File: src/rtl/spi_temp_filter.sv
// spi_temp_filter: averages 2**AVG_LOG2 SPI temperature samples and outputs C or F (2 fractional bits).
// Define SPI_TEMP_ROUND_EN for round-half-up averaging and F conversion instead of floor.
module spi_temp_filter #(
  parameter int DATA_W   = 10,
  parameter int SPI_MSB  = 14,
  parameter int AVG_LOG2 = 2,
  parameter int INT_W    = 7
) (
  input  logic               i_clk,
  input  logic               i_resetn,
  input  logic               i_use_f,
  input  logic               i_spi_valid,
  input  logic [15:0]        i_spi_data,
  output logic               o_ready,
  output logic               o_temp_valid,
  output logic [INT_W+1:0]   o_temp_data,
  output logic               o_sat
);
`ifdef SPI_TEMP_ROUND_EN
  localparam int R = 1;
`else
  localparam int R = 0;
`endif
  localparam int AW   = DATA_W + AVG_LOG2;
  localparam int CW   = AVG_LOG2 + 1;
  localparam int N    = DATA_W + 4;
  localparam int OW   = INT_W + 2;
  localparam int DCW  = $clog2(N);
  localparam int HALF = R * ((1 << AVG_LOG2) >> 1);
  typedef enum logic [1:0] {ACC, AVG, DIV, OUT} state_t;
  state_t state, next;
  logic [AW-1:0] acc;
  logic [AW+R-1:0] sum;
  logic [CW-1:0] cnt;
  logic [DATA_W-1:0] q, q_n;
  logic [N-1:0] div, dvd;
  logic [2:0] rem, rem_n;
  logic [3:0] t;
  logic [DCW-1:0] dcnt;
  logic [N:0] res;
  logic f, take, last, ge, sat;
  logic unused_bits;
  assign unused_bits = ^i_spi_data;
  always_comb begin
    take  = i_spi_valid & o_ready;
    last  = cnt == CW'((1 << AVG_LOG2) - 1);
    sum   = (AW+R)'(acc) + (AW+R)'(HALF);
    q_n   = DATA_W'(sum >> AVG_LOG2);
    dvd   = (N'(q_n) << 3) + N'(q_n) + N'(2 * R);
    t     = {rem, div[N-1]};
    ge    = t >= 4'd5;
    rem_n = ge ? 3'(t - 4'd5) : t[2:0];
    res   = f ? (N+1)'(div) + (N+1)'(128) : (N+1)'(q);
    sat   = res > (N+1)'((1 << OW) - 1);
    next  = state;
    case (state)
      ACC: next = take && last ? AVG : ACC;
      AVG: next = i_use_f ? DIV : OUT;
      DIV: next = dcnt == DCW'(N - 1) ? OUT : DIV;
      OUT: next = ACC;
      default: next = ACC;
    endcase
  end
  always_ff @(posedge i_clk)
    state <= !i_resetn ? ACC : next;
  always_ff @(posedge i_clk) begin
    if (!i_resetn) begin
      acc          <= '0;
      cnt          <= '0;
      q            <= '0;
      f            <= 1'b0;
      div          <= '0;
      rem          <= '0;
      dcnt         <= '0;
      o_ready      <= 1'b0;
      o_temp_valid <= 1'b0;
      o_temp_data  <= '0;
      o_sat        <= 1'b0;
    end else begin
      o_ready      <= next == ACC;
      o_temp_valid <= state == OUT;
      if (state == ACC && take) begin
        acc <= acc + AW'(i_spi_data[SPI_MSB -: DATA_W]);
        cnt <= last ? '0 : cnt + 1'b1;
      end
      if (state == AVG) begin
        q    <= q_n;
        f    <= i_use_f;
        div  <= dvd;
        rem  <= '0;
        dcnt <= '0;
        acc  <= '0;
      end
      if (state == DIV) begin
        div  <= {div[N-2:0], ge};
        rem  <= rem_n;
        dcnt <= dcnt + 1'b1;
      end
      if (state == OUT) begin
        o_temp_data <= sat ? '1 : OW'(res);
        o_sat       <= sat;
      end
    end
  end
endmodule
File: config.mk
export PLATFORM = ihp-sg13g2
export DESIGN_NAME = spi_temp_filter
export DESIGN_NICKNAME = d
export VERILOG_FILES = /design/src/rtl/spi_temp_filter.sv
export SDC_FILE = /design/constraint.sdc
export NUM_CORES = 1
export LEC_CHECK = 0
export BUFFER_PORTS_ARGS = -buffer_cell sg13g2_buf_2
export CAP_MARGIN = 30
export CORE_MARGIN = 35
export CORE_UTILIZATION = 40
export CTS_BUF_LIST = sg13g2_buf_8 sg13g2_buf_16
export DETAILED_ROUTE_END_ITERATION = 10
export PLACE_DENSITY = 0.66
export SETUP_SLACK_MARGIN = 0.05
export SYNTH_ARGS = -nofsm -noshare
export SYNTH_HDL_FRONTEND = slang
export SYNTH_SLANG_ARGS = --single-unit
File: constraint.sdc
create_clock -name i_clk -period 1.38 [get_ports i_clk]
set_input_delay 0.414 -clock i_clk [delete_from_list [all_inputs] [get_ports i_clk]]
set_output_delay 0.414 -clock i_clk [all_outputs]
set_load 0.005 [all_outputs]
File: ihp-sg13g2_excerpts/config.mk
# Excerpt of ihp-sg13g2/config.mk
# A value set with ?= is a default, which the design's own settings replace.
export DONT_USE_CELLS += \
sg13g2_lgcp_1 \
sg13g2_sighold \
sg13g2_slgcp_1 \
sg13g2_dfrbp_2
export MIN_ROUTING_LAYER    ?= Metal2
export MAX_ROUTING_LAYER    ?= Metal5
File: ihp-sg13g2_excerpts/tech.lef
# Excerpt of ihp-sg13g2/lef/sg13g2_tech.lef
LAYER Metal1
  TYPE ROUTING ;
  DIRECTION HORIZONTAL ;
  PITCH 0.42 ;
  WIDTH 0.16 ;
END Metal1
LAYER Metal2
  TYPE ROUTING ;
  DIRECTION VERTICAL ;
  PITCH 0.48 ;
  WIDTH 0.20 ;
END Metal2
LAYER Metal3
  TYPE ROUTING ;
  DIRECTION HORIZONTAL ;
  PITCH 0.42 ;
  WIDTH 0.20 ;
END Metal3
LAYER Metal4
  TYPE ROUTING ;
  DIRECTION VERTICAL ;
  PITCH 0.48 ;
  WIDTH 0.20 ;
END Metal4
LAYER Metal5
  TYPE ROUTING ;
  DIRECTION HORIZONTAL ;
  PITCH 0.42 ;
  WIDTH 0.20 ;
END Metal5
# Excerpt of ihp-sg13g2/lef/sg13g2_stdcell.lef
SITE CoreSite
  CLASS CORE ;
  SIZE 0.48 BY 3.78 ;
END CoreSite
File: ihp-sg13g2_excerpts/setRC.tcl
# Excerpt of ihp-sg13g2/setRC.tcl
# Resistance in kohm and capacitance in pF, per um of wire. Final timing uses extracted values instead.
set_layer_rc -layer Metal2 -resistance 2.53519E-03 -capacitance 1.69121E-04
set_layer_rc -layer Metal3 -resistance 1.54329E-03 -capacitance 1.82832E-04
set_layer_rc -layer Metal4 -resistance 6.31424E-04 -capacitance 1.66454E-04
set_layer_rc -layer Metal5 -resistance 6.84051E-04 -capacitance 8.57431E-05
set_wire_rc -signal -resistance 2.07259E-03 -capacitance 1.73072E-04
set_wire_rc -clock -resistance 2.48603E-03 -capacitance 1.44812E-04
File: ihp-sg13g2_excerpts/cells.lib
/* An excerpt, not the whole library; the values are those that the flow read. Cells: for some kinds
   of gate, the type with the most instances after synthesis of the first run. Some cells of the
   worst setup path after synthesis of the first run are included. Delay tables are given for some
   arcs of that path, cut to the rows and columns near its slews and loads. Of an arc's conditions,
   only those that set its delay on the path are kept. Other cells, attributes and tables are
   omitted. */
/* ihp-sg13g2/lib/sg13g2_stdcell_typ_1p20V_25C.lib */
library (sg13g2_stdcell_typ_1p20V_25C) {
  delay_model : table_lookup;
  capacitive_load_unit (1,pf);
  leakage_power_unit : "1pW";
  time_unit : "1ns";
  voltage_unit : "1V";
  nom_temperature : 25;
  nom_voltage : 1.2;
  operating_conditions (sg13g2_stdcell_typ_1p20V_25C) {
    process : 1;
    temperature : 25;
    voltage : 1.2;
  }
  lu_table_template (TIMING_DELAY_7x7ds1) {
    variable_1 : input_net_transition;
    variable_2 : total_output_net_capacitance;
  }
  cell (sg13g2_a21oi_1) {
    area : 9.072;
    cell_leakage_power : 114.477;
    pin (Y) {
      direction : "output";
      function : "!((A1*A2)+B1)";
    }
    pin (A1) {
      direction : "input";
      capacitance : 0.00301392;
    }
    pin (A2) {
      direction : "input";
      capacitance : 0.00304949;
    }
    pin (B1) {
      direction : "input";
      capacitance : 0.00287829;
    }
  }
  cell (sg13g2_a221oi_1) {
    area : 14.5152;
    pin (Y) {
      direction : "output";
      function : "!((A1*A2)+(B1*B2)+C1)";
      timing () {
        related_pin : "B2";
        timing_sense : negative_unate;
        timing_type : combinational;
        when : "(A1 * !A2 * B1 * !C1)";
        cell_rise (TIMING_DELAY_7x7ds1) {
          index_1 ("0.0186, 0.0966");
          index_2 ("0.001, 0.0234");
          values ( \
            "0.107336, 0.3069", \
            "0.136267, 0.33759" \
          );
        }
      }
    }
    pin (A1) {
      direction : "input";
      capacitance : 0.00296655;
    }
    pin (A2) {
      direction : "input";
      capacitance : 0.00300247;
    }
    pin (B1) {
      direction : "input";
      capacitance : 0.00292453;
    }
    pin (B2) {
      direction : "input";
      capacitance : 0.00302059;
    }
    pin (C1) {
      direction : "input";
      capacitance : 0.0028559;
    }
  }
  cell (sg13g2_dfrbpq_1) {
    area : 48.9888;
    cell_leakage_power : 510.516;
    pin (Q) {
      direction : "output";
      function : "IQ";
    }
    pin (CLK) {
      direction : "input";
      capacitance : 0.00276968;
    }
    pin (D) {
      direction : "input";
      capacitance : 0.00141962;
    }
    pin (RESET_B) {
      direction : "input";
      capacitance : 0.00508666;
    }
    ff (IQ,IQN) {
      clear : "RESET_B'";
      clocked_on : "CLK";
      next_state : "D";
    }
  }
  cell (sg13g2_mux2_1) {
    area : 18.144;
    pin (X) {
      direction : "output";
      function : "(!S*A0)+(S*A1)";
      timing () {
        related_pin : "S";
        timing_sense : negative_unate;
        timing_type : combinational;
        when : "(A0 * !A1)";
        cell_fall (TIMING_DELAY_7x7ds1) {
          index_1 ("0.0186, 0.0966");
          index_2 ("0.001, 0.0234");
          values ( \
            "0.138607, 0.204684", \
            "0.171992, 0.237997" \
          );
        }
      }
    }
    pin (A0) {
      direction : "input";
      capacitance : 0.00278055;
    }
    pin (A1) {
      direction : "input";
      capacitance : 0.00288461;
    }
    pin (S) {
      direction : "input";
      capacitance : 0.00505031;
    }
  }
  cell (sg13g2_nand2_1) {
    area : 7.2576;
    cell_leakage_power : 81.2456;
    pin (Y) {
      direction : "output";
      function : "!(A*B)";
    }
    pin (A) {
      direction : "input";
      capacitance : 0.00288593;
    }
    pin (B) {
      direction : "input";
      capacitance : 0.00297812;
    }
  }
  cell (sg13g2_nor3_2) {
    area : 16.3296;
    pin (Y) {
      direction : "output";
      function : "!(A+B+C)";
      timing () {
        related_pin : "C";
        timing_sense : negative_unate;
        timing_type : combinational;
        cell_rise (TIMING_DELAY_7x7ds1) {
          index_1 ("0.0186, 0.0966");
          index_2 ("0.001, 0.0468");
          values ( \
            "0.0462979, 0.253526", \
            "0.0695274, 0.282839" \
          );
        }
      }
    }
    pin (A) {
      direction : "input";
      capacitance : 0.00575969;
    }
    pin (B) {
      direction : "input";
      capacitance : 0.0057518;
    }
    pin (C) {
      direction : "input";
      capacitance : 0.00557185;
    }
  }
  cell (sg13g2_o21ai_1) {
    area : 9.072;
    pin (Y) {
      direction : "output";
      function : "!((A1+A2)*B1)";
      timing () {
        related_pin : "A2";
        timing_sense : negative_unate;
        timing_type : combinational;
        cell_fall (TIMING_DELAY_7x7ds1) {
          index_1 ("0.0186, 0.0966, 0.174");
          index_2 ("0.001, 0.0234");
          values ( \
            "0.0393224, 0.133673", \
            "0.0625656, 0.168741", \
            "0.0752713, 0.197652" \
          );
        }
      }
    }
    pin (A1) {
      direction : "input";
      capacitance : 0.00337155;
    }
    pin (A2) {
      direction : "input";
      capacitance : 0.0033406;
    }
    pin (B1) {
      direction : "input";
      capacitance : 0.00320963;
    }
  }
}
After elaboration in Yosys (flattened, before gate mapping)
Index checks and enable logic that the tools add are counted.

Add/subtract/negate cells: 6. Multipliers: 0. Div/mod/pow operators: 0. Magnitude comparators: 2. Equality and inequality tests: 5. Shift-type cells: 0. Multiplexer cells: 14. Bitwise operators: 2. Reduce and logical (&&, ||, !) cells: 6.

Operator list (count): 14-bit two-way mux (2); 14-bit by 8-bit adder with 15-bit output, second input constant (1); 15-bit by 9-bit > comparator with 1-bit output, second input constant (1); 15-bit two-way mux (1); 13-bit by 10-bit adder with 14-bit output (1); 12-bit by 10-bit adder with 12-bit output (1); 3-bit two-way mux (4); 9-bit two-way mux (1); 4-bit two-way mux (2); 2-bit case mux with 4 select lines (1); 4-bit by 1-bit adder with 4-bit output, second input constant (1); 2-bit equality test, second input constant (2); 4-bit equality test, second input constant (1); 4-bit by 3-bit >= comparator with 1-bit output, second input constant (1); 2-bit logical NOT (2); 3-bit by 1-bit adder with 3-bit output, second input constant (1); 3-bit by 2-bit equality test with 1-bit output, second input constant (1); 1-bit two-way mux (3); 3-bit subtractor, second input constant (1); 2-bit by 1-bit equality test with 1-bit output, second input constant (1); 1-bit logical AND (2); 2-bit nonzero test (1); 2-bit OR reduction (1); 1-bit bitwise AND (1); 1-bit inverter (1).

Register bits: 61. Bits in latches: 0. Memory bits (writable): 0. Memory bits (read-only): 0. Bits of input ports: 20. Logic and storage cells: 47. Memories kept: 0.

Longest topological paths before layout
Gate-level depths: netlist of the first run.

Word-level depth: 5. Depth in mapped cells: 9. Mapped depth without buffers: 8.

Worst setup path before layout of the first run
Ideal clock, no wire load.

Path type: input-to-reg. From: input port i_spi_data[8]. To: register acc[11]. Arrival time: 1.333 ns. Data required time: 1.258 ns. Setup slack: -0.075 ns. Stages: 8. Cells stage by stage: buf_1 > o21ai_1 > a221oi_1 > nor3_1 > o21ai_1 > a21oi_2 > nor3_2 > mux2_1.

Longest elaborated chain between the ends: 1.

RTL lines: start, declared (line 13) `input logic [15:0] i_spi_data,`; 12-bit by 10-bit adder with 12-bit output (line 83) `acc <= acc + AW'(i_spi_data[SPI_MSB -: DATA_W]);`; end signal, assigned (line 83); end, declared (line 32) `logic [AW-1:0] acc;`.

Every way passes these cells. A chain may end at the register's enable or synchronous reset.

Worst setup path after layout of the first run
From: input port i_spi_data[6]. To: register acc[7].

Same word-level chain as after synthesis.

The excerpt's cells in the synthesized netlist of the first run
Instances and area: dfrbpq_1 (count 61, total area 2988.3 um^2); nand2_1 (count 60, total area 435.5 um^2); a21oi_1 (count 49, total area 444.5 um^2); o21ai_1 (count 42, total area 381.0 um^2); a221oi_1 (count 9, total area 130.6 um^2); mux2_1 (count 5, total area 90.7 um^2); nor3_2 (count 2, total area 32.7 um^2); types not in the excerpt (30) (count 234, total area 2309.1 um^2); all cells (count 462, total area 6812.4 um^2).

Slew, load and delay along the worst setup path after synthesis of the first run
Ideal clock, no wire load.

Path type: input-to-reg. Arrival at the input port: 0.4140 ns.

Arcs: buf_1 (timing arc A to X, transitions rise to rise, input transition 0.0000 ns, fanout 6, load 0.0221 pF, arc delay 0.1034 ns); o21ai_1 (timing arc A2 to Y, transitions rise to fall, input transition 0.0983 ns, fanout 2, load 0.0060 pF, arc delay 0.0864 ns); a221oi_1 (timing arc B2 to Y, transitions fall to rise, input transition 0.0556 ns, fanout 2, load 0.0060 pF, arc delay 0.1656 ns); nor3_1 (timing arc A to Y, transitions rise to fall, input transition 0.1449 ns, fanout 2, load 0.0060 pF, arc delay 0.0878 ns); o21ai_1 (timing arc A2 to Y, transitions fall to rise, input transition 0.0577 ns, fanout 2, load 0.0093 pF, arc delay 0.1328 ns); a21oi_2 (timing arc A2 to Y, transitions rise to fall, input transition 0.1305 ns, fanout 3, load 0.0108 pF, arc delay 0.1008 ns); nor3_2 (timing arc C to Y, transitions fall to rise, input transition 0.0624 ns, fanout 1, load 0.0051 pF, arc delay 0.0782 ns); mux2_1 (timing arc S to X, transitions rise to fall, input transition 0.0750 ns, fanout 1, load 0.0014 pF, arc delay 0.1640 ns).

Arrival time: 1.3330 ns. Data required time: 1.2582 ns. Setup slack: -0.0748 ns.

==> impl_metrics.env, run 1 <==
export IMPL_metal2_usage_pct=11.36
export IMPL_cts_made_buffers=17
export IMPL_worst_pin_slew_ns=0.1985
export IMPL_fin_crit_sh_pct=97.75
export IMPL_die_area_um2=40200
export IMPL_synthCells=462
export IMPL_synth_seq_area_share_pct=43.87
export IMPL_cp_data_arrival_time_ns=1.52
export IMPL_placed_cell_area_um2=7711
export IMPL_drv_fanout=1
export IMPL_top_usage_layer="Metal2"
export IMPL_clock_latency_ns=0.29
export IMPL_clk_root_buffer_cell="buf_8"
export IMPL_layout_drive_gt1_share_pct=11.70
export IMPL_totalWireLength_um=13100
export IMPL_final_cells=624
export IMPL_cts_tree="built"
export IMPL_setup_viol=0
export IMPL_hold_buffers=0
export IMPL_worstPathMaxFanout=4
export IMPL_timing_critical_path_buf_inv=1
export IMPL_viasPerCell=5.558
export IMPL_nNetsFinal=643
export IMPL_ys_warn_count=1
export IMPL_grt_pass1_wl_um=21050
export IMPL_crit_chain="buf_2 -> or2_1 -> a221oi_1 -> o21ai_1 -> a21o_2 -> a21o_1 -> mux2_1 -> xnor2_1 -> nor2_1"
export IMPL_core_area_um2=16230
export IMPL_slew_headroom_pct=92.08
export IMPL_die_y_um=200.5
export IMPL_syn2layout_area_growth_pct=26.58
export IMPL_status="finished with violations"
export IMPL_synthFlopType="dfrbpq_1"
export IMPL_drc=0
export IMPL_num_vias=3468
export IMPL_io_buffers=25
export IMPL_worstSetupPathType="primary input to flop"
export IMPL_p_leak_uw=0.5194
export IMPL_end_kind="flop"
export IMPL_fillers=941
export IMPL_nWellTaps=0
export IMPL_crit_path_top_delay_cell="a221oi_1"
export IMPL_cts_path_max_buffers=2
export IMPL_dp_hpwl_um=10170
export IMPL_ant_nets=0
export IMPL_critPathMaxStageDelay_ns=0.20
export IMPL_crit_required_ns=1.55
export IMPL_p_per_area_nw_per_um2=599.6
export IMPL_grt_max_degree=17
export IMPL_violations="fanout limit"
export IMPL_finalWeightedCongestion=0.4877
export IMPL_cp_depth=9
export IMPL_antenna_found_initial=0
export IMPL_preCtsSetupSlack_ns=-0.2391
export IMPL_r2r_cells=8
export IMPL_hp_class="flop to flop"
export IMPL_h_tree_depth=4
export IMPL_grt_overflow_total=0
export IMPL_gr_usage_metal3_pct=7.014
export IMPL_rows=33
export IMPL_ios=32
export IMPL_fin_util_pct=53.15
export IMPL_start_util_pct=41.99
export IMPL_clock_fmax_mhz=741.3
export IMPL_hold_viol=0
export IMPL_startpoint_type="primary input"
export IMPL_setup_tns_ns=0
export IMPL_cp_top_family="compound AO/OA/AOI/OAI gates"
export IMPL_maxSlewViolCount=0
export IMPL_die_w_um=200.5
export IMPL_grtUsageTotal_pct=4.501
export IMPL_timing_final_ws_setup_ns=0.03102
export IMPL_path_clk_slew_ns=0.03
export IMPL_cap_violations=0
export IMPL_metal3WireLength_um=5595
export IMPL_grt_pass1_vias=3469
export IMPL_antennaDiodeCount=0
export IMPL_cts_sinks=61
export IMPL_syn_area_um2=6813
export IMPL_ir_worst_vdd_v=0.01346
export IMPL_dpl_cell_count=592
export IMPL_avgSynthCellArea_um2=14.75
export IMPL_clock_skew_ns=0.004576
export IMPL_ys_ff_latch=61
export IMPL_wl_metal2_um=7193
export IMPL_first_pass_iters=4
export IMPL_min_path_cells=1
export IMPL_wl_metal4_um=302
export IMPL_grt_metal4_usage_pct=0.09897
export IMPL_min_period_ns=1.349
export IMPL_rsz0062_at_grt="true"
export IMPL_ys_types=37
export IMPL_wl_per_cell_um=20.99
export IMPL_first_iter_violations=139
export IMPL_design_area_um2=8624
-- worst paths after layout --
| path | from | end | slack (ns) |
|---|---|---|---|
| worst max-delay path | i_spi_data[6] | acc[7] | 0.03 |
| worst min-delay path | cnt[2] | cnt[2] | 0.28 |
| worst max register to register | acc[2] | acc[7] | 0.03 |
| worst min register to register | cnt[2] | cnt[2] | 0.28 |
-- cell usage after synthesis, drive strengths merged, types with 2 or more instances --
| cell type | count | area (um^2) |
|---|---|---|
| a22oi | 17 | 184.4 |
| a221oi | 9 | 130.6 |
| nand4 | 10 | 108.9 |
| inv | 15 | 87.09 |
| a21oi | 50 | 459.0 |
| mux2 | 5 | 90.72 |
| nand3 | 15 | 136.1 |
| o21ai | 42 | 381.0 |
| or3 | 2 | 27.22 |
| and3 | 2 | 25.40 |
| nor3 | 9 | 96.16 |
| nor2b | 3 | 27.22 |
| nand3b | 5 | 63.50 |
| xor2 | 9 | 130.6 |
| buf | 38 | 384.7 |
| and2 | 14 | 127.0 |
| dfrbpq | 61 | 2988 |
| or2 | 6 | 54.43 |
| a21o | 4 | 52.62 |
| xnor2 | 21 | 304.8 |
| nand2 | 60 | 435.5 |
| nand2b | 14 | 132.5 |
| nor2 | 48 | 352.0 |
-- worst reg2reg max path, stage delays in order (launching register included) --
cell,delay [ns]
dfrbpq_1,0.19
buf_1,0.11
a221oi_1,0.21
o21ai_1,0.11
a21o_2,0.17
a21o_1,0.15
mux2_1,0.14
xnor2_1,0.10
nor2_1,0.05
-- cell families after synthesis --
family | after synthesis | synth area share [%]
and+or+nand+nor | 190 | 23.65
AOI/OAI and AO/OA | 122 | 17.73
DFF | 61 | 43.87
buffers and inverters | 53 | 6.925
xor gates and xnor gates | 30 | 6.392
muxes | 5 | 1.332
other | 1 | 0.1065
-- power breakdown --
part           internal, uW  switching (uW)
clock                  1740             650
sequential             2440            19.4
combinational           137             191
-- per-layer routing --
metal   part of all wire (%)  vias to the layer above
Metal5                 0.023                        -
Metal4                   2.3                        2
Metal3                    43                       60
Metal2                    55                     1516
Metal1                     -                     1890
-- state kept, by name, indices dropped and copies added, names as in the netlist --
name	cells
rem	3
o_ready	1
dcnt	4
cnt	3
f	1
q	10
state	2
o_temp_data	9
o_sat	1
o_temp_valid	1
div	14
acc	12
-- cell usage in the layout (no fill, tap or decap), types with 6 or more instances in the layout --
| master | count |
|---|---|
| a21oi_1 | 46 |
| a221oi_1 | 9 |
| a22oi_1 | 17 |
| and2_1 | 13 |
| buf_1 | 90 |
| buf_16 | 16 |
| buf_2 | 28 |
| dfrbpq_1 | 53 |
| dfrbpq_2 | 8 |
| inv_1 | 14 |
| nand2_1 | 59 |
| nand2b_1 | 13 |
| nand3_1 | 15 |
| nand4_1 | 10 |
| nor2_1 | 47 |
| nor3_1 | 6 |
| o21ai_1 | 42 |
| or2_1 | 6 |
| tiehi | 61 |
| xnor2_1 | 21 |
| xor2_1 | 9 |
-- metrics by stage --
| step | hold slack [ns] | total power [uW] |
|---|---|---|
| 2_1_floorplan | 0.2597 | 2694 |
| 3_3_place_gp | 0.2707 | 2767 |
| 3_5_place_dp | 0.2826 | 2778 |
| 4_1_cts | 0.2901 | 5188 |
| 5_1_grt | 0.3019 | 5330 |
| 6_report | 0.2830 | 5171 |
-- repair_timing --
| action | in CTS | in global routing |
|---|---|---|
| gates resized for setup | 4 | 15 |
| pin swaps | 9 | 17 |
| endpoints found under the setup margin | 7 | 29 |
| setup buffers | 3 | 11 |
-- cell type report --
| class | count | area, um^2 | share of cell area (%) |
|---|---|---|---|
| clock buffers | 17 | 749.3 | 8.689 |
| clock inverters | 3 | 16.33 | 0.1894 |
| inverters | 15 | 88.91 | 1.031 |
| multi-input cells | 347 | 3378 | 39.18 |
| flip-flops and latches | 61 | 3003 | 34.82 |
| tie cells | 61 | 442.7 | 5.134 |
| repair buffers | 120 | 945.3 | 10.96 |
Note: power is estimated with default switching activity, not from simulation.
==> inputs of run 2 (changes only) <==
- ABC_AREA: not set -> 1
- PLACE_DENSITY: 0.66 -> 0.67
==> impl_metrics.env, run 2 <==
export IMPL_status="finished with violations"
export IMPL_violations="fanout limit, setup timing"
export IMPL_power_share_clock_pct=47.1
export IMPL_grt_overflow_total=0
export IMPL_viasPerCell=5.168
export IMPL_worstSetupPathType="flop to flop"
export IMPL_p_per_area_nw_per_um2=632.1
export IMPL_rsz0062_at_grt="true"
export IMPL_ys_warn_count=1
export IMPL_yosysMostFrequentCell="dfrbpq_1"
export IMPL_fin_crit_sh_pct=109.3
export IMPL_clk_root_buffer_cell="buf_8"
export IMPL_antenna_found_initial=0
export IMPL_synth_seq_area_share_pct=49.60
export IMPL_syn_area_um2=6026
export IMPL_nWellTaps=0
export IMPL_wl_metal2_um=5902
export IMPL_cts_sinks=61
export IMPL_preCtsSetupSlack_ns=-0.3466
export IMPL_ant_nets=0
export IMPL_reg2reg_slack_ns=-0.13
export IMPL_io_buffers=25
export IMPL_cts_tree="built"
export IMPL_clock_fmax_mhz=662.7
export IMPL_largest_register_ffs=14
export IMPL_crit_required_ns=1.54
export IMPL_p_switching_uw=846.9
export IMPL_nNetsFinal=615
export IMPL_totalWireLength_um=11450
export IMPL_pwr_share_comb_pct=5.5
export IMPL_dp_hpwl_um=8512
export IMPL_layout_drive_gt1_share_pct=12.85
export IMPL_synthFlopType="dfrbpq_1"
export IMPL_grt_pass1_vias=3142
export IMPL_antennaDiodeCount=0
export IMPL_timing_final_ws_setup_ns=-0.1289
export IMPL_fin_util_pct=56.93
export IMPL_cts_made_buffers=17
export IMPL_ys_ff_latch=61
export IMPL_startpoint_type="flop"
export IMPL_top_register="div"
export IMPL_grt_pass1_wl_um=18470
export IMPL_hp_class="flop to flop"
export IMPL_fillers=810
export IMPL_drc=0
export IMPL_rows=31
export IMPL_ys_top_cells_by_count="61 x dfrbpq_1, 48 x a21oi_1, 48 x inv_1, 46 x nand2_1, 38 x o21ai_1"
export IMPL_yosys_area_top_type_share_pct=49.60
export IMPL_setup_tns_ns=-0.6619
export IMPL_end_kind="flop"
export IMPL_clock_skew_ns=0.01078
export IMPL_final_cell_mix="95 x buf_1, 61 x inv_1, 61 x tiehi"
export IMPL_grt_max_degree=17
export IMPL_p_leak_uw=0.4304
export IMPL_path_clk_slew_ns=0.03
export IMPL_power_share_switching_pct=16.41
export IMPL_h_tree_depth=4
export IMPL_placed_cell_area_um2=7044
export IMPL_hold_viol=0
export IMPL_start_util_pct=42.01
export IMPL_yosysTopAreaCell="dfrbpq_1"
export IMPL_die_w_um=192.7
export IMPL_slew_headroom_pct=90.67
export IMPL_die_y_um=192.7
export IMPL_worst_pin_slew_ns=0.2339
export IMPL_die_area_um2=37150
export IMPL_grtUsageTotal_pct=4.282
export IMPL_min_period_ns=1.509
export IMPL_largest_registers="div (14), acc (12), q (10)"
export IMPL_ir_worst_vdd_v=0.01448
export IMPL_worstPathMaxFanout=3
export IMPL_core_area_um2=14340
export IMPL_ys_types=30
export IMPL_finalWeightedCongestion=0.4879
export IMPL_multiInputGateArea_um2=2607
export IMPL_num_vias=3137
export IMPL_design_area_um2=8165
export IMPL_clock_latency_ns=0.29
export IMPL_cts_path_max_buffers=2
export IMPL_wl_metal4_um=413
export IMPL_maxSlewViolCount=0
export IMPL_p_seq_share_pct=47.4
export IMPL_metal3WireLength_um=5133
export IMPL_internal_power_uw=4314
export IMPL_final_common_cell="buf_1"
export IMPL_cp_data_arrival_time_ns=1.67
export IMPL_cap_violations=0
export IMPL_ios=32
export IMPL_synth_area_leaders="dfrbpq_1 50%, a21oi_1 7.2%, o21ai_1 5.7%, nand2_1 5.5%, inv_1 4.3%"
export IMPL_synthCells=405
export IMPL_avgSynthCellArea_um2=14.88
export IMPL_wl_per_cell_um=18.86
export IMPL_first_iter_violations=92
export IMPL_drv_fanout=1
export IMPL_first_pass_iters=4
export IMPL_syn2layout_area_growth_pct=35.50
export IMPL_setup_viol=9
export IMPL_seq_area_um2=2997
## run 2: cell count changes in the layout (fill, tap and decap cells not counted), moves of 6 or more
cell and delta:
nand2_1 -15, nor2_1 -15, buf_2 +6, and2_1 -10, xnor2_1 -13, inv_1 +47
nand2_2 +10, nand4_1 -7
## run 2: routing by layer
metal / share of wire, % / vias to the layer above / global-route usage (%)
Metal1: - / 1739 / -
Metal2: 52 / 1327 / 10.35
Metal3: 45 / 71 / 7.102
Metal4: 3.6 / 0 / 0
Metal5: 0 / - / 0
## run 2: power by group through the flow
| stage | Combinational [uW] | Sequential (uW) | Clock, uW |
|---|---|---|---|
| 3_5_place_dp | 246 | 2470 | 0 |
| 3_3_place_gp | 239 | 2460 | 0 |
| 2_1_floorplan | 171 | 2460 | 0 |
| 6_report | 284 | 2450 | 2430 |
| 4_1_cts | 257 | 2450 | 2480 |
| 5_1_grt | 320 | 2450 | 2570 |
## run 2: what timing repair did
action,4_1_cts,5_1_grt
endpoints found under the setup margin,8,14
setup buffers,17,20
hold buffers,0,0
pin swaps,5,7
gates resized for setup,4,11
## run 2: final cells by class
type	count	share of cell area, %
clock buffer	17	9.178
clock inverter	14	0.9333
inverter	49	3.311
multi-input combinational	275	31.93
sequential	61	36.71
tie	61	5.422
timing repair buffer	130	12.51
## run 2: worst max-delay path, stage by stage, from the launching register on
cell      delay [ns]
dfrbpq_2        0.20
nand2_2         0.05
o21ai_1         0.13
buf_1           0.10
buf_1           0.07
buf_1           0.06
buf_1           0.06
buf_1           0.06
buf_1           0.06
buf_1           0.06
buf_1           0.07
buf_1           0.06
buf_1           0.06
buf_1           0.06
buf_1           0.07
buf_1           0.07
xnor2_1         0.08
a21oi_1         0.06
## run 2: cells by family after synthesis
kind of cell	share of synthesized area, %
XOR/XNOR	3.614
other	0.1205
AND/OR/NAND/NOR	20.00
AO/OA/AOI/OAI	19.36
buffers and inverters	7.318
flip-flops	49.60
## run 2: worst paths after layout
check / startpoint / cells past startpoint / endpoint
worst max-delay path: acc[0] / 17 / acc[2]
worst min-delay path: cnt[2] / 2 / cnt[2]
worst max register to register: acc[0] / 17 / acc[2]
worst min register to register: cnt[2] / 2 / cnt[2]
## run 2: through the flow
stage          power (uW)  hold slack (ns)  instances
3_3_place_gp         2704           0.2662        542
5_1_grt              5339           0.3094        607
4_1_cts              5179           0.2936        590
6_report             5161           0.2894        607
2_1_floorplan        2635           0.2554        465
3_5_place_dp         2712           0.2838        542
==> inputs of run 3 (changes only) <==
- RECOVER_POWER: not set -> 100
==> impl_metrics.env, run 3 (synthesis results as in run 2) <==
export IMPL_path_clk_slew_ns=0.03
export IMPL_final_cell_mix="110 x buf_1, 61 x inv_1, 61 x tiehi"
export IMPL_p_switching_uw=848.6
export IMPL_timing_critical_path_buf_inv=13
export IMPL_hold_viol=0
export IMPL_die_y_um=192.7
export IMPL_clock_fmax_mhz=662.7
export IMPL_cap_violations=0
export IMPL_crit_chain="nand2_2 -> o21ai_1 -> buf_1 -> buf_1 -> buf_1 -> buf_1 -> buf_1 -> buf_1 -> buf_1 -> buf_1 -> buf_1 -> buf_1 -> buf_1 -> buf_1 -> buf_1 -> xnor2_1 -> a21oi_1"
export IMPL_min_period_ns=1.509
export IMPL_worst_pin_slew_ns=0.2335
export IMPL_timing_rr_start="acc[0]"
export IMPL_clk_root_buffer_cell="buf_8"
export IMPL_cp_data_arrival_time_ns=1.67
export IMPL_worstPathMaxFanout=3
export IMPL_first_iter_violations=99
export IMPL_cp_top_family="buffers and inverters"
export IMPL_clock_latency_ns=0.29
export IMPL_drc=0
export IMPL_ant_nets=0
export IMPL_total_power_uw=5163
export IMPL_p_seq_share_pct=47.4
export IMPL_pwr_share_comb_pct=5.5
export IMPL_path_common_cell="buf_1"
export IMPL_clock_skew_ns=0.01012
export IMPL_fin_hold_ws_ns=0.2894
export IMPL_rsz0062_at_grt="true"
export IMPL_startpoint_type="flop"
export IMPL_internal_power_uw=4314
export IMPL_hp_class="flop to flop"
export IMPL_placed_cell_area_um2=7044
export IMPL_grt_overflow_total=0
export IMPL_maxSlewViolCount=0
export IMPL_crit_end="acc[2]"
export IMPL_worstSetupPathType="flop to flop"
export IMPL_cts_path_max_buffers=2
export IMPL_final_cells=607
export IMPL_nWellTaps=0
export IMPL_layout_drive_gt1_share_pct=10.21
export IMPL_cts_made_buffers=17
export IMPL_num_vias=3139
export IMPL_top_register="div"
export IMPL_reg2reg_slack_ns=-0.13
export IMPL_crit_path_top_delay_cell="dfrbpq_2"
export IMPL_p_leak_uw=0.4298
export IMPL_fillers=818
export IMPL_setup_viol=9
export IMPL_slew_headroom_pct=90.69
export IMPL_syn2layout_area_growth_pct=34.99
export IMPL_fin_crit_sh_pct=109.3
export IMPL_ir_worst_vdd_v=0.01473
export IMPL_p_per_area_nw_per_um2=634.7
export IMPL_cts_tree="built"
export IMPL_largest_register_ffs=14
export IMPL_core_area_um2=14340
export IMPL_cp_depth=17
export IMPL_power_share_switching_pct=16.44
export IMPL_grt_pass1_vias=3142
export IMPL_r2r_cells=17
export IMPL_crit_required_ns=1.54
export IMPL_nNetsFinal=615
export IMPL_critPathMaxStageDelay_ns=0.20
export IMPL_finalWeightedCongestion=0.4879
export IMPL_startpoint="acc[0]"
export IMPL_reg2reg_to="acc[2]"
export IMPL_drv_fanout=1
export IMPL_power_share_clock_pct=47.1
export IMPL_timing_final_ws_setup_ns=-0.1289
export IMPL_violations="fanout limit, setup timing"
export IMPL_ios=32
export IMPL_largest_registers="div (14), acc (12), q (10)"
export IMPL_rows=31
export IMPL_grt_max_degree=17
export IMPL_dpl_cell_count=542
export IMPL_start_util_pct=42.01
export IMPL_viasPerCell=5.171
export IMPL_h_tree_depth=4
export IMPL_cts_sinks=61
export IMPL_io_buffers=25
export IMPL_totalWireLength_um=11420
export IMPL_fin_util_pct=56.71
export IMPL_die_area_um2=37150
export IMPL_grtUsageTotal_pct=4.282
export IMPL_dp_hpwl_um=8512
export IMPL_grt_pass1_wl_um=18470
export IMPL_final_common_cell="buf_1"
export IMPL_first_pass_iters=4
export IMPL_antenna_found_initial=0
export IMPL_end_kind="flop"
export IMPL_die_w_um=192.7
export IMPL_design_area_um2=8134
export IMPL_wl_per_cell_um=18.81
export IMPL_status="finished with violations"
export IMPL_antennaDiodeCount=0
## run 3: what timing repair did
action	4_1_cts	5_1_grt
endpoints found under the setup margin	8	14
setup buffers	17	20
resized for setup	4	11
hold buffers	0	0
pin swaps	5	7
## run 3: per-layer routing
metal | wire (um) | track usage, % | up-vias
Metal2 | 5976 | 10.35 | 1341
Metal5 | 0 | 0 | -
Metal3 | 5098 | 7.102 | 57
Metal4 | 341 | 0 | 0
Metal1 | - | - | 1741
## run 3: worst min path at each step
stage | from | endpoint | slack, ns | cells after the start
2_1_floorplan | cnt[2] | cnt[2] | 0.26 | 2
3_3_place_gp | cnt[2] | cnt[2] | 0.27 | 2
3_5_place_dp | cnt[2] | cnt[2] | 0.28 | 2
4_1_cts | cnt[2] | cnt[2] | 0.29 | 2
5_1_grt | o_sat | o_sat | 0.31 | 2
6_report | cnt[2] | cnt[2] | 0.29 | 2
## run 3: layout make-up
| cell class | count | area [um^2] | area share (%) |
|---|---|---|---|
| Sequential cell | 61 | 2997 | 36.85 |
| Multi-Input combinational cell | 275 | 2604 | 32.01 |
| Timing Repair Buffer | 130 | 994.3 | 12.22 |
| Clock buffer | 17 | 749.3 | 9.213 |
| Tie cell | 61 | 442.7 | 5.443 |
| Inverter | 49 | 270.3 | 3.324 |
| Clock inverter | 14 | 76.20 | 0.9369 |
## run 3: through the flow
step	setup WS [ns]	setup TNS (ns)
floorplan	-0.1774	-0.3643
global placement	-0.2883	-1.005
detailed placement	-0.3466	-1.374
CTS	-0.04375	-0.1179
global route	-0.2930	-2.216
finish	-0.1289	-0.8320
## run 3: tightest hold or removal path, stage by stage, from the launching register on
cell	delay (ns)
dfrbpq_1	0.18
inv_1	0.03
nor3_1	0.04
## run 3: power groups by stage
stage,sequential (uW),combinational [uW],clock [uW]
3_5_place_dp,2470,246,0
4_1_cts,2450,257,2480
3_3_place_gp,2460,239,0
6_report,2450,283,2430
2_1_floorplan,2460,171,0
5_1_grt,2450,319,2570
